## src/rtl/fifo_pkg.sv

```systemverilog
// fifo_pkg: shared sizing helpers for the width-converting FIFO family.
package fifo_pkg;
  function automatic int clog2(input int v);
    int r = 0;
    while ((1 << r) < v) r++;
    return r;
  endfunction
  function automatic int ratio_of(input int iw, input int ow);
    return iw / ow;
  endfunction
  function automatic int count_width(input int depth, input int iw, input int ow);
    return depth + clog2(iw / ow) + 1;
  endfunction
endpackage

```

## src/rtl/simple_dual_port_dist_ram.sv

```systemverilog
// simple_dual_port_dist_ram: one synchronous write port, one asynchronous read port.
module simple_dual_port_dist_ram #(
  parameter int WIDTH = 8,
  parameter int DEPTH = 6
) (
  input  logic             clk,
  input  logic             we_i,
  input  logic [DEPTH-1:0] waddr_i,
  input  logic [WIDTH-1:0] wdata_i,
  input  logic [DEPTH-1:0] raddr_i,
  output logic [WIDTH-1:0] rdata_o
);
  logic [WIDTH-1:0] mem_q [2**DEPTH];
  always_ff @(posedge clk)
    if (we_i) mem_q[waddr_i] <= wdata_i;
  assign rdata_o = mem_q[raddr_i];
endmodule

```

## src/rtl/ratio_fifo.sv

```systemverilog
// ratio_fifo: FWFT FIFO taking IN_WIDTH words and emitting RATIO OUT_WIDTH sub-words each,
// with exact output-word occupancy, sticky overflow/underflow and synchronous flush.
module ratio_fifo
  import fifo_pkg::*;
#(
  parameter int IN_WIDTH           = 8,
  parameter int OUT_WIDTH          = 4,
  parameter int DEPTH              = 6,
  parameter int ALMOST_EMPTY_COUNT = 1,
  parameter int ALMOST_FULL_COUNT  = 1,
  parameter bit LSB_FIRST          = 1
) (
  input  logic                                             clk,
  input  logic                                             rst_n,
  input  logic                                             flush,
  input  logic                                             push,
  input  logic [IN_WIDTH-1:0]                              d,
  input  logic                                             pop,
  output logic [OUT_WIDTH-1:0]                             q,
  output logic                                             empty,
  output logic                                             full,
  output logic [count_width(DEPTH, IN_WIDTH, OUT_WIDTH)-1:0] count,
  output logic                                             almost_empty,
  output logic                                             almost_full,
  output logic                                             overflow,
  output logic                                             underflow
);
  localparam int RATIO = ratio_of(IN_WIDTH, OUT_WIDTH);
  localparam int SW    = clog2(RATIO);
  localparam int CW    = count_width(DEPTH, IN_WIDTH, OUT_WIDTH);
  logic [DEPTH:0]      wr_ptr_q, wr_ptr_d, head, used;
  logic [CW-1:0]       rd_ptr_q, rd_ptr_d;
  logic                ovf_q, ovf_d, unf_q, unf_d, push_ok, pop_ok;
  logic [IN_WIDTH-1:0] rdata;
  // A partially drained head entry still occupies its slot until its last sub-word leaves.
  always_comb begin
    head         = rd_ptr_q[CW-1:SW];
    used         = wr_ptr_q - head;
    count        = (CW'(wr_ptr_q) << SW) - rd_ptr_q;
    empty        = count == '0;
    full         = used == (DEPTH+1)'(2**DEPTH);
    almost_empty = int'(count) <= ALMOST_EMPTY_COUNT;
    almost_full  = (2**DEPTH - int'(used)) <= ALMOST_FULL_COUNT;
    push_ok      = push && !full && !flush;
    pop_ok       = pop && !empty && !flush;
    wr_ptr_d     = flush ? '0 : wr_ptr_q + (DEPTH+1)'(push_ok);
    rd_ptr_d     = flush ? '0 : rd_ptr_q + CW'(pop_ok);
    ovf_d        = !flush && (ovf_q || (push && full));
    unf_d        = !flush && (unf_q || (pop && empty));
  end
  always_ff @(posedge clk or negedge rst_n)
    if (!rst_n) begin
      wr_ptr_q <= '0;
      rd_ptr_q <= '0;
      ovf_q    <= 1'b0;
      unf_q    <= 1'b0;
    end else begin
      wr_ptr_q <= wr_ptr_d;
      rd_ptr_q <= rd_ptr_d;
      ovf_q    <= ovf_d;
      unf_q    <= unf_d;
    end
  assign overflow  = ovf_q;
  assign underflow = unf_q;
  simple_dual_port_dist_ram #(.WIDTH(IN_WIDTH), .DEPTH(DEPTH)) u_ram (
    .clk     (clk),
    .we_i    (push_ok),
    .waddr_i (wr_ptr_q[DEPTH-1:0]),
    .wdata_i (d),
    .raddr_i (head[DEPTH-1:0]),
    .rdata_o (rdata)
  );
  if (RATIO == 1) begin : g_direct
    assign q = rdata;
  end else begin : g_mux
    logic [SW-1:0] sel;
    assign sel = LSB_FIRST ? rd_ptr_q[SW-1:0] : SW'(RATIO-1) - rd_ptr_q[SW-1:0];
    assign q   = rdata[sel*OUT_WIDTH +: OUT_WIDTH];
  end
endmodule
```

## config.mk

```make
export PLATFORM = asap7
export DESIGN_NAME = ratio_fifo
export DESIGN_NICKNAME = d
export VERILOG_FILES = /design/src/rtl/fifo_pkg.sv /design/src/rtl/simple_dual_port_dist_ram.sv /design/src/rtl/ratio_fifo.sv
export SDC_FILE = /design/constraint.sdc
export NUM_CORES = 1
export LEC_CHECK = 0
export BUFFER_PORTS_ARGS = -buffer_cell BUFx4_ASAP7_75t_R
export CORE_ASPECT_RATIO = 1.4
export CORE_MARGIN = 0.5
export CORE_UTILIZATION = 57
export CORNER = BC
export DETAILED_ROUTE_END_ITERATION = 12
export GPL_ROUTABILITY_DRIVEN = 0
export PLACE_DENSITY = 0.78
export SYNTH_ARGS = -nofsm -noshare
export SYNTH_HDL_FRONTEND = slang
export SYNTH_HIERARCHICAL = 1
export SYNTH_MINIMUM_KEEP_SIZE = 0
export SYNTH_SLANG_ARGS = --single-unit
```

## constraint.sdc

```tcl
# times in ps, capacitances in fF
create_clock -name clk -period 390 [get_ports clk]
set_input_delay 117 -clock clk [delete_from_list [all_inputs] [get_ports clk]]
set_output_delay 117 -clock clk [all_outputs]
set_load 1 [all_outputs]
```

==> impl_metrics.env, run 1 <==
export IMPL_numClockSinks=529
export IMPL_seq_area_frac_synth=0.416
export IMPL_critPathSlowestCell="DFFASRHQNx1"
export IMPL_power_internal_uw=3070
export IMPL_num_rows=112
export IMPL_hold_path_cell_count=1
export IMPL_cts_root_buf="BUFx8"
export IMPL_cts_tree="built"
export IMPL_syn_area_um2=374
export IMPL_ys_flop_type="DFFHQNx1"
export IMPL_clock_path_buffers=3
export IMPL_worst_pin_slew_ps=218
export IMPL_yosysWarnings=33
export IMPL_ios=31
export IMPL_endpoint_kind="primary output"
export IMPL_violations="negative setup slack"
export IMPL_via_per_inst=8.36
export IMPL_final_cell_mix="DFFHQNx1, AO21x1, NAND2x1, INVx1, OA211x2"
export IMPL_h_tree_depth=1
export IMPL_dr_pass1_iters=4
export IMPL_numPortBuffers=30
export IMPL_p_sw_frac=0.248
export IMPL_async_flop_share=0.0321
export IMPL_whs_ps=38.8
export IMPL_cp_arrival_ps=372
export IMPL_clock_latency_ps=73
export IMPL_antenna_left=0
export IMPL_core_um2=653
export IMPL_grt_pass1_wl_um=13300
export IMPL_crit_fanout=15
export IMPL_seqPwrFrac=0.521
export IMPL_worst_setup_path_start_kind="register"
export IMPL_ys_types=52
export IMPL_slew_violations=0
export IMPL_power_density_nw_per_um2=9910
export IMPL_grt_use_total=0.149
export IMPL_post_route_min_period_ps=489
export IMPL_overflow=0
export IMPL_hold_path_class="reg2reg"
export IMPL_fp_dieW_um=22.6
export IMPL_ir_worst_vdd_v=0.00911
export IMPL_rr_startpoint="rd_ptr_q[1]$_DFF_PN0_"
export IMPL_postPlaceCellArea_um2=378
export IMPL_hold_viol=0
export IMPL_ff2ff_setup_slack_ps=-38
export IMPL_r2r_end="u_ram/mem_q[5][0]$_DFFE_PP_"
export IMPL_drt_iter0_drc=813
export IMPL_p_switching_uw=1010
export IMPL_num_antenna_cells=0
export IMPL_setup_slack_ps=-99.3
export IMPL_wl_um=9230
export IMPL_setup_viol=507
export IMPL_grt_pass1_vias=24190
export IMPL_critPathKind="reg2out"
export IMPL_ys_seq_elements=529
export IMPL_vias=27378
export IMPL_clock_fmax_mhz=2040
export IMPL_nets=3049
export IMPL_combPwrFrac=0.136
export IMPL_drcViolationCount=0
export IMPL_area_growth_syn_to_layout_pct=10.0
export IMPL_max_cap_violations=0
export IMPL_required_ps=273
export IMPL_initial_core_util=0.573
export IMPL_synth_cells=2970
export IMPL_slowest_delay_ps=55
export IMPL_dieArea_um2=709
export IMPL_period_share=1.25
export IMPL_min_delay_start="u_ram/mem_q[32][1]$_DFFE_PP_"
export IMPL_layout_commonest_cell="DFFHQNx1"
export IMPL_die_height_um=31.3
export IMPL_worstHoldEndpoint="u_ram/mem_q[32][1]$_DFFE_PP_"
export IMPL_numCtsBuffers=25
export IMPL_p_clk_frac=0.343
export IMPL_fin_skew_ps=7.42
export IMPL_finish_utilization=0.630
export IMPL_routedWlPerCell_um=2.82
export IMPL_fillCellCount=3071
export IMPL_design_area_um2=412
export IMPL_hpwl_um=5580
export IMPL_p_leak_uw=0.308
export IMPL_rsz0062_at_grt="true"
export IMPL_grt_max_degree=65
export IMPL_status="finished, violations left"
export IMPL_path_clk_slew_ps=16
export IMPL_crit_path_cell_trace="INVx6 > BUFx3 > INVx8 > BUFx6f > BUFx3 > NAND2x1 > OA211x2 > OR5x1 > AO33x2 > AO31x2 > AO21x2 > BUFx6f"
export IMPL_drive_gt1_frac=0.291
export IMPL_reg2regPathDepth=20
export IMPL_tns_ps=-9256
export IMPL_slew_headroom=0.319
export IMPL_syn_avg_cell_area_um2=0.126
## critical path, delay by kind of cell, from the launching register on
family                 cells  cell delay, ps
buffers and inverters      6              93
and+or+nand+nor            2              41
AOI/OAI and AO/OA          4              98
DFF                        1              55
## metal layers
metal | part of all wire | wire length [um] | GRT usage | up-vias
M1 | - | - | - | 10136
M3 | 0.54 | 4940 | 0.338 | 2010
M2 | 0.32 | 3000 | 0.326 | 15039
M7 | 0 | 0 | 0 | -
M6 | 0 | 0 | 0 | 0
M5 | 0.032 | 297 | 0.0327 | 0
M4 | 0.11 | 994 | 0.0194 | 193
## repair_timing
item | in CTS | in global routing
cloned | 32 | 10
endpoints found under the hold margin | 0 | 0
endpoints found under the setup margin | 235 | 503
hold buffers | 0 | 0
gates resized for setup | 215 | 35
setup buffers | 38 | 34
pin swaps | 34 | 42
## metrics by stage
step | setup slack (ps) | cells | power, uW
2_1_floorplan | -4.61 | 2986 | 2580
3_3_place_gp | -20.1 | 3121 | 2680
3_5_place_dp | -22.6 | 3121 | 2680
4_1_cts | -92.0 | 3235 | 4060
5_1_grt | -107 | 3276 | 4140
6_report | -99.3 | 3276 | 4080
## sequential cells by signal, indices dropped and copies added (netlist names)
name and cells:
rd_ptr_q 8, overflow 1, wr_ptr_q 7, underflow 1
u_ram/mem_q 512
## cell families after synthesis
logic type	after synthesis	share of synthesized area
AOI/OAI and AO/OA	888	0.245
xor gates and xnor gates	16	0.00694
adders and majority gates	7	0.00285
buffers and inverters	527	0.0875
DFF	529	0.416
other	1	0.000117
and+or+nand+nor	1002	0.241
## how the worst max path moves through the flow
stage	start	to	slack (ps)	depth (start not counted)
6_report	rd_ptr_q[1]$_DFF_PN0_	q[2]	-99	12
2_1_floorplan	rd_ptr_q[1]$_DFF_PN0_	u_ram/mem_q[12][5]$_DFFE_PP_	-5	17
5_1_grt	rd_ptr_q[1]$_DFF_PN0_	q[2]	-107	13
3_5_place_dp	rd_ptr_q[1]$_DFF_PN0_	u_ram/mem_q[6][2]$_DFFE_PP_	-23	16
4_1_cts	rd_ptr_q[1]$_DFF_PN0_	q[2]	-92	12
3_3_place_gp	rd_ptr_q[1]$_DFF_PN0_	q[1]	-20	11
## Yosys cell counts, drive strengths merged, types with 11 or more instances
master | instances | share of area
BUF | 252 | 0.054
DFFASRHQN | 17 | 0.017
OR5 | 45 | 0.014
AO21 | 429 | 0.10
XNOR2 | 11 | 0.0048
AND3 | 179 | 0.042
OA21 | 151 | 0.041
AND2 | 61 | 0.015
NOR2 | 237 | 0.056
OR3 | 20 | 0.0047
DFFHQN | 512 | 0.40
OA211 | 245 | 0.076
INV | 275 | 0.033
NAND2 | 423 | 0.099
OR4 | 16 | 0.0044
## area by class of cell
class | count | area [um^2] | share of cell area
clock buffers | 37 | 9.48 | 0.0230
clock inverters | 8 | 0.685 | 0.00167
inverters | 275 | 12.7 | 0.0308
multi-input cells | 1937 | 194 | 0.470
flip-flops and latches | 529 | 156 | 0.378
well taps | 224 | 6.53 | 0.0159
tie cells | 17 | 0.744 | 0.00181
repair buffers | 248 | 32.0 | 0.0777
repair inverters | 1 | 0.0875 | 0.000213
## power groups by stage
stage | Sequential (uW) | Clock (uW) | Combinational, uW
3_3_place_gp | 2200 | 0 | 475
3_5_place_dp | 2200 | 0 | 478
4_1_cts | 2130 | 1400 | 533
5_1_grt | 2120 | 1450 | 570
6_report | 2120 | 1400 | 556
2_1_floorplan | 2200 | 0 | 382
Power figures use the tool's default switching activity.
==> run 2: changes to the inputs <==
Settings changed: SKIP_LAST_GASP from default to 1, SLEW_MARGIN from default to 15.
==> run 2 against run 1 <==
  * The run still ends with negative setup slack unresolved
  * Worst hold slack lost 0.059 ps
  * Sequential share of layout area shrank 0.12 points
  * Final area grew 0.32%
  * Setup slack gained 2.3 ps
  * Cell count grew 0.31%
  * Die area is the same
  * Clock-buffer cell count is the same
  * Global-route usage shrank 0.069 points
  * Non-clock buffer count is the same
  * Largest power group unchanged
==> impl_metrics.env, run 2 (synthesized netlist as in run 1, its figures left out) <==
export IMPL_cp_arrival_ps=370
export IMPL_grt_pass1_vias=24142
export IMPL_final_cell_mix="DFFHQNx1, AO21x1, NAND2x1, INVx1, OA211x2"
export IMPL_clock_path_buffers=3
export IMPL_max_cap_violations=0
export IMPL_dieArea_um2=709
export IMPL_grt_pass1_wl_um=13300
export IMPL_crit_path_cell_trace="INVx6 > INVx8 > BUFx6f > BUFx3 > NAND2x1 > OA211x2 > OR5x1 > AO33x2 > AO31x2 > AO21x2 > BUFx6f"
export IMPL_overflow=0
export IMPL_hold_viol=0
export IMPL_worstHoldEndpoint="u_ram/mem_q[32][1]$_DFFE_PP_"
export IMPL_vias=27780
export IMPL_ir_worst_vdd_v=0.00876
export IMPL_design_area_um2=413
export IMPL_place_inst=3121
export IMPL_cts_tree="built"
export IMPL_critPathKind="reg2out"
export IMPL_dr_pass1_iters=4
export IMPL_hpwl_um=5580
export IMPL_slew_headroom=0.317
export IMPL_initial_core_util=0.573
export IMPL_worst_setup_path_start_kind="register"
export IMPL_grt_use_total=0.148
export IMPL_numPortBuffers=30
export IMPL_hold_path_cell_count=1
export IMPL_num_rows=112
export IMPL_ff2ff_setup_slack_ps=-27
export IMPL_ios=31
export IMPL_layout_commonest_cell="DFFHQNx1"
export IMPL_num_antenna_cells=0
export IMPL_reg2regPathDepth=20
export IMPL_drt_iter0_drc=853
export IMPL_cts_hold_buffers=0
export IMPL_nets=3059
export IMPL_endpoint_kind="primary output"
export IMPL_reg_largest_list="u_ram/mem_q x512, rd_ptr_q x8, wr_ptr_q x7"
export IMPL_numClockSinks=529
export IMPL_routedWlPerCell_um=2.85
export IMPL_via_per_inst=8.45
export IMPL_slowest_delay_ps=55
export IMPL_required_ps=273
export IMPL_post_route_min_period_ps=487
export IMPL_final_cell_count_no_fill=3286
export IMPL_period_share=1.25
export IMPL_fp_dieW_um=22.6
export IMPL_drive_gt1_frac=0.290
export IMPL_setup_slack_ps=-97.0
export IMPL_cts_root_buf="BUFx8"
export IMPL_setup_viol=495
export IMPL_die_height_um=31.3
export IMPL_largest_register_ffs=512
export IMPL_core_um2=653
export IMPL_area_growth_syn_to_layout_pct=10.4
export IMPL_status="finished, violations left"
export IMPL_rr_startpoint="rd_ptr_q[1]$_DFF_PN0_"
export IMPL_fin_skew_ps=7.51
export IMPL_hold_path_class="reg2reg"
export IMPL_antenna_left=0
export IMPL_violations="negative setup slack"
export IMPL_numCtsBuffers=25
export IMPL_p_leak_uw=0.309
export IMPL_crit_fanout=15
export IMPL_path_clk_slew_ps=16
export IMPL_slew_violations=0
export IMPL_r2r_end="u_ram/mem_q[6][6]$_DFFE_PP_"
export IMPL_clock_latency_ps=73
export IMPL_postPlaceCellArea_um2=378
export IMPL_h_tree_depth=1
export IMPL_top_register="u_ram/mem_q"
export IMPL_critPathSlowestCell="DFFASRHQNx1"
export IMPL_grt_max_degree=65
export IMPL_power_density_nw_per_um2=9870
export IMPL_clock_fmax_mhz=2050
export IMPL_worst_pin_slew_ps=219
export IMPL_wl_um=9370
export IMPL_min_delay_start="u_ram/mem_q[32][1]$_DFFE_PP_"
export IMPL_crit_top_cell="BUFx6f"
export IMPL_rsz0062_at_grt="true"
export IMPL_drcViolationCount=0
run 2: layer usage:
layer | wire length, um | track usage | vias up
M5 | 226 | 0.0330 | 2
M3 | 5070 | 0.336 | 2228
M4 | 1030 | 0.0189 | 171
M6 | 0 | 0 | 2
M1 | - | - | 10167
M7 | 8 | 0 | -
M2 | 3040 | 0.325 | 15210
run 2: critical path: cells and delay by family (launching register included):
kind,cells,cell delay (ps)
flops,1,55
simple gates,2,41
buf+inv,5,88
compound gates,4,98
run 2: layout make-up:
class	instances	area, um^2
Clock buffer	37	9.48
Clock inverter	8	0.685
Fill cell	3091	240
Inverter	275	12.6
Multi-Input combinational cell	1948	195
Sequential cell	529	156
Tap cell	224	6.53
Tie cell	17	0.744
Timing Repair Buffer	248	32.2
run 2: worst max path at each step:
| stage | from | endpoint | slack, ps | cells past startpoint |
|---|---|---|---|---|
| floorplan | rd_ptr_q[1]$_DFF_PN0_ | u_ram/mem_q[12][5]$_DFFE_PP_ | -5 | 17 |
| finish | rd_ptr_q[1]$_DFF_PN0_ | q[2] | -97 | 11 |
| CTS | rd_ptr_q[1]$_DFF_PN0_ | q[1] | -93 | 11 |
| detailed placement | rd_ptr_q[1]$_DFF_PN0_ | u_ram/mem_q[6][2]$_DFFE_PP_ | -23 | 16 |
| global placement | rd_ptr_q[1]$_DFF_PN0_ | q[1] | -20 | 11 |
| global route | rd_ptr_q[1]$_DFF_PN0_ | q[2] | -109 | 12 |
run 2: what timing repair did:
item,in CTS,in global routing
setup endpoints to repair,235,514
setup buffers,38,34
cloned,32,22
pin swaps,27,49
resized for setup,161,86
run 2: through the flow:
stage	setup slack, ps	utilization	hold WS (ps)	TNS, ps	total power (uW)
floorplan	-4.61	-	36.6	-82.2	2580
global placement	-20.1	0.579	37.7	-906	2680
detailed placement	-22.6	0.579	38.6	-2144	2680
CTS	-92.8	0.618	38.9	-2446	4050
global route	-109	0.632	40.2	-13512	4130
finish	-97.0	0.632	38.8	-6753	4070
run 2: report_power, final:
| group | internal, uW | total [uW] | switching, uW |
|---|---|---|---|
| logic | 274 | 547 | 273 |
| clock network | 690 | 1400 | 711 |
| registers | 2100 | 2120 | 29.0 |
==> run 3: changes to the inputs <==
==> constraint.sdc (replaced) <==
# times in ps, capacitances in fF
create_clock -name clk -period 390 [get_ports clk]
set_input_delay 0 -clock clk [delete_from_list [all_inputs] [get_ports clk]]
set_output_delay 0 -clock clk [all_outputs]
set_load 1 [all_outputs]
==> run 3 against run 2 <==
  * The run still ends with negative setup slack unresolved
  * First-iteration DRC count down 14%
  * Clock power about the same
  * Flip-flop and latch count did not move
  * Die area is the same
  * Cell count down 2.7%
  * Clock-buffer cell count is 3 lower
  * Via count shrank 3.4%
  * Maximum frequency rose by 23%
  * Largest power group unchanged
  * Highest routed layer unchanged
==> impl_metrics.env, run 3 (synthesized netlist as in run 1, its figures left out) <==
export IMPL_startpoint="rd_ptr_q[3]$_DFF_PN0_"
export IMPL_cts_tree="built"
export IMPL_routedWlPerCell_um=2.83
export IMPL_final_cell_mix="DFFHQNx1, AO21x1, NAND2x1, INVx1, OA211x2"
export IMPL_grt_pass1_wl_um=13000
export IMPL_tns_ps=-10.6
export IMPL_initial_core_util=0.573
export IMPL_multi_input_area_um2=187
export IMPL_dr_pass1_iters=4
export IMPL_fin_skew_ps=10.5
export IMPL_rsz0062_at_grt="true"
export IMPL_layout_commonest_cell="DFFHQNx1"
export IMPL_setup_slack_ps=-5.63
export IMPL_numClockSinks=529
export IMPL_die_height_um=31.3
export IMPL_antenna_left=0
export IMPL_setup_viol=2
export IMPL_p_total_uw=4020
export IMPL_fp_dieW_um=22.6
export IMPL_hpwl_um=5120
export IMPL_grt_max_degree=71
export IMPL_dieArea_um2=709
export IMPL_fillCellCount=3168
export IMPL_p_leak_uw=0.285
export IMPL_power_density_nw_per_um2=10200
export IMPL_ff2ff_setup_slack_ps=6
export IMPL_numPortBuffers=30
export IMPL_wl_um=9060
export IMPL_max_cap_violations=0
export IMPL_clock_latency_ps=77
export IMPL_worst_setup_path_start_kind="register"
export IMPL_grt_use_total=0.145
export IMPL_top_register="u_ram/mem_q"
export IMPL_largest_register_ffs=512
export IMPL_cts_root_buf="BUFx8"
export IMPL_grt_pass1_vias=23585
export IMPL_required_ps=390
export IMPL_overflow=0
export IMPL_post_route_min_period_ps=396
export IMPL_core_um2=653
export IMPL_nets=2974
export IMPL_endpoint_kind="primary output"
export IMPL_reg_largest_list="u_ram/mem_q x512, rd_ptr_q x8, wr_ptr_q x7"
export IMPL_wl_m4_um=993
export IMPL_period_share=1.01
export IMPL_violations="negative setup slack"
export IMPL_r2r_end="u_ram/mem_q[28][5]$_DFFE_PP_"
export IMPL_reg2regPathDepth=16
export IMPL_path_clk_slew_ps=21
export IMPL_h_tree_depth=1
export IMPL_clock_path_buffers=3
export IMPL_status="finished, violations left"
export IMPL_vias=26832
export IMPL_route_m3_wl_um=4690
export IMPL_routed_top_layer="M7"
export IMPL_seqCellArea_um2=156
export IMPL_cp_arrival_ps=396
export IMPL_drcViolationCount=0
export IMPL_rr_startpoint="rd_ptr_q[1]$_DFF_PN0_"
export IMPL_area_growth_syn_to_layout_pct=5.58
export IMPL_via_per_inst=8.39
export IMPL_clock_fmax_mhz=2530
export IMPL_slew_headroom=0.355
export IMPL_ios=31
export IMPL_slew_violations=0
export IMPL_crit_fanout=22
export IMPL_num_rows=112
export IMPL_crit_end="q[3]"
export IMPL_numCtsBuffers=25
export IMPL_worst_pin_slew_ps=206
export IMPL_wl_m2_um=3020
export IMPL_hold_path_class="in2async"
export IMPL_hold_viol=0
export IMPL_drive_gt1_frac=0.261
export IMPL_critPathKind="reg2out"
export IMPL_num_antenna_cells=0
export IMPL_drt_iter0_drc=730
export IMPL_ir_worst_vdd_v=0.0128
## run 3: cell types whose count changed in the layout (fill, tap and decap cells not counted), moves of 17 or more
| cell | delta |
|---|---|
| NAND2x2 | -29 |
| BUFx3 | -35 |
| BUFx2 | +44 |
| BUFx6f | -52 |
| AND2x4 | -20 |
| AND2x6 | -17 |
| BUFx12f | -19 |
| AND2x2 | +22 |
## run 3: metrics by stage
stage               hold WS, ps  utilization  std cells  cell area [um^2]  setup WS, ps
finish                     2.18        0.604       3198               395         -5.63
global route               1.96        0.604       3198               395         -6.14
CTS                       0.904        0.594       3153               388        -0.926
detailed placement         8.51        0.567       3045               370          17.5
global placement           8.66        0.567       3045               370         -6.71
floorplan                 -16.9            -       2986               375         -4.61
## run 3: critical path, stage by stage, from the launching register on
cell and delay (ps):
DFFASRHQNx1 46, BUFx6f 18, INVx8 10, NOR2x2 21, BUFx4 35, OA211x2 35, OR4x1 36, OA211x2 32
AO31x2 17, AND2x2 13, AO21x1 19, BUFx4 20
## run 3: where the power goes
group / internal, uW / total (uW) / switching [uW]
registers: 2100 / 2120 / 28.8
logic: 260 / 529 / 268
clock network: 667 / 1370 / 701
## run 3: cell type report
type                            instances  share of cell area
Multi-Input combinational cell       1917               0.473
Sequential cell                       529               0.394
Timing Repair Buffer                  192              0.0565
Inverter                              275              0.0321
Clock buffer                           34              0.0232
Tap cell                              224              0.0165
Tie cell                               17             0.00188
Clock inverter                          8             0.00151
Timing Repair inverter                  2            0.000665
## run 3: timing repair
action,4_1_cts,5_1_grt
gates resized for setup,33,40
setup endpoints to repair,4,43
cloned,8,9
pin swaps,12,25
hold buffers,48,1
endpoints found under the hold margin,445,1
setup buffers,10,35
## run 3: how the worst min path moves through the flow
stage,start,endpoint,cells after the start
finish,rst_n,underflow$_DFF_PN0_,7
global route,d[7],u_ram/mem_q[50][7]$_DFFE_PP_,4
CTS,rst_n,underflow$_DFF_PN0_,7
detailed placement,rst_n,rd_ptr_q[4]$_DFF_PN0_,1
global placement,rst_n,overflow$_DFF_PN0_,1
floorplan,rst_n,overflow$_DFF_PN0_,0
## run 3: routing by layer
layer | vias to the layer above | track usage
M7 | - | 0.00276
M6 | 4 | 0
M5 | 8 | 0.0370
M4 | 184 | 0.0210
M3 | 1979 | 0.314
M2 | 14693 | 0.329
M1 | 9964 | -
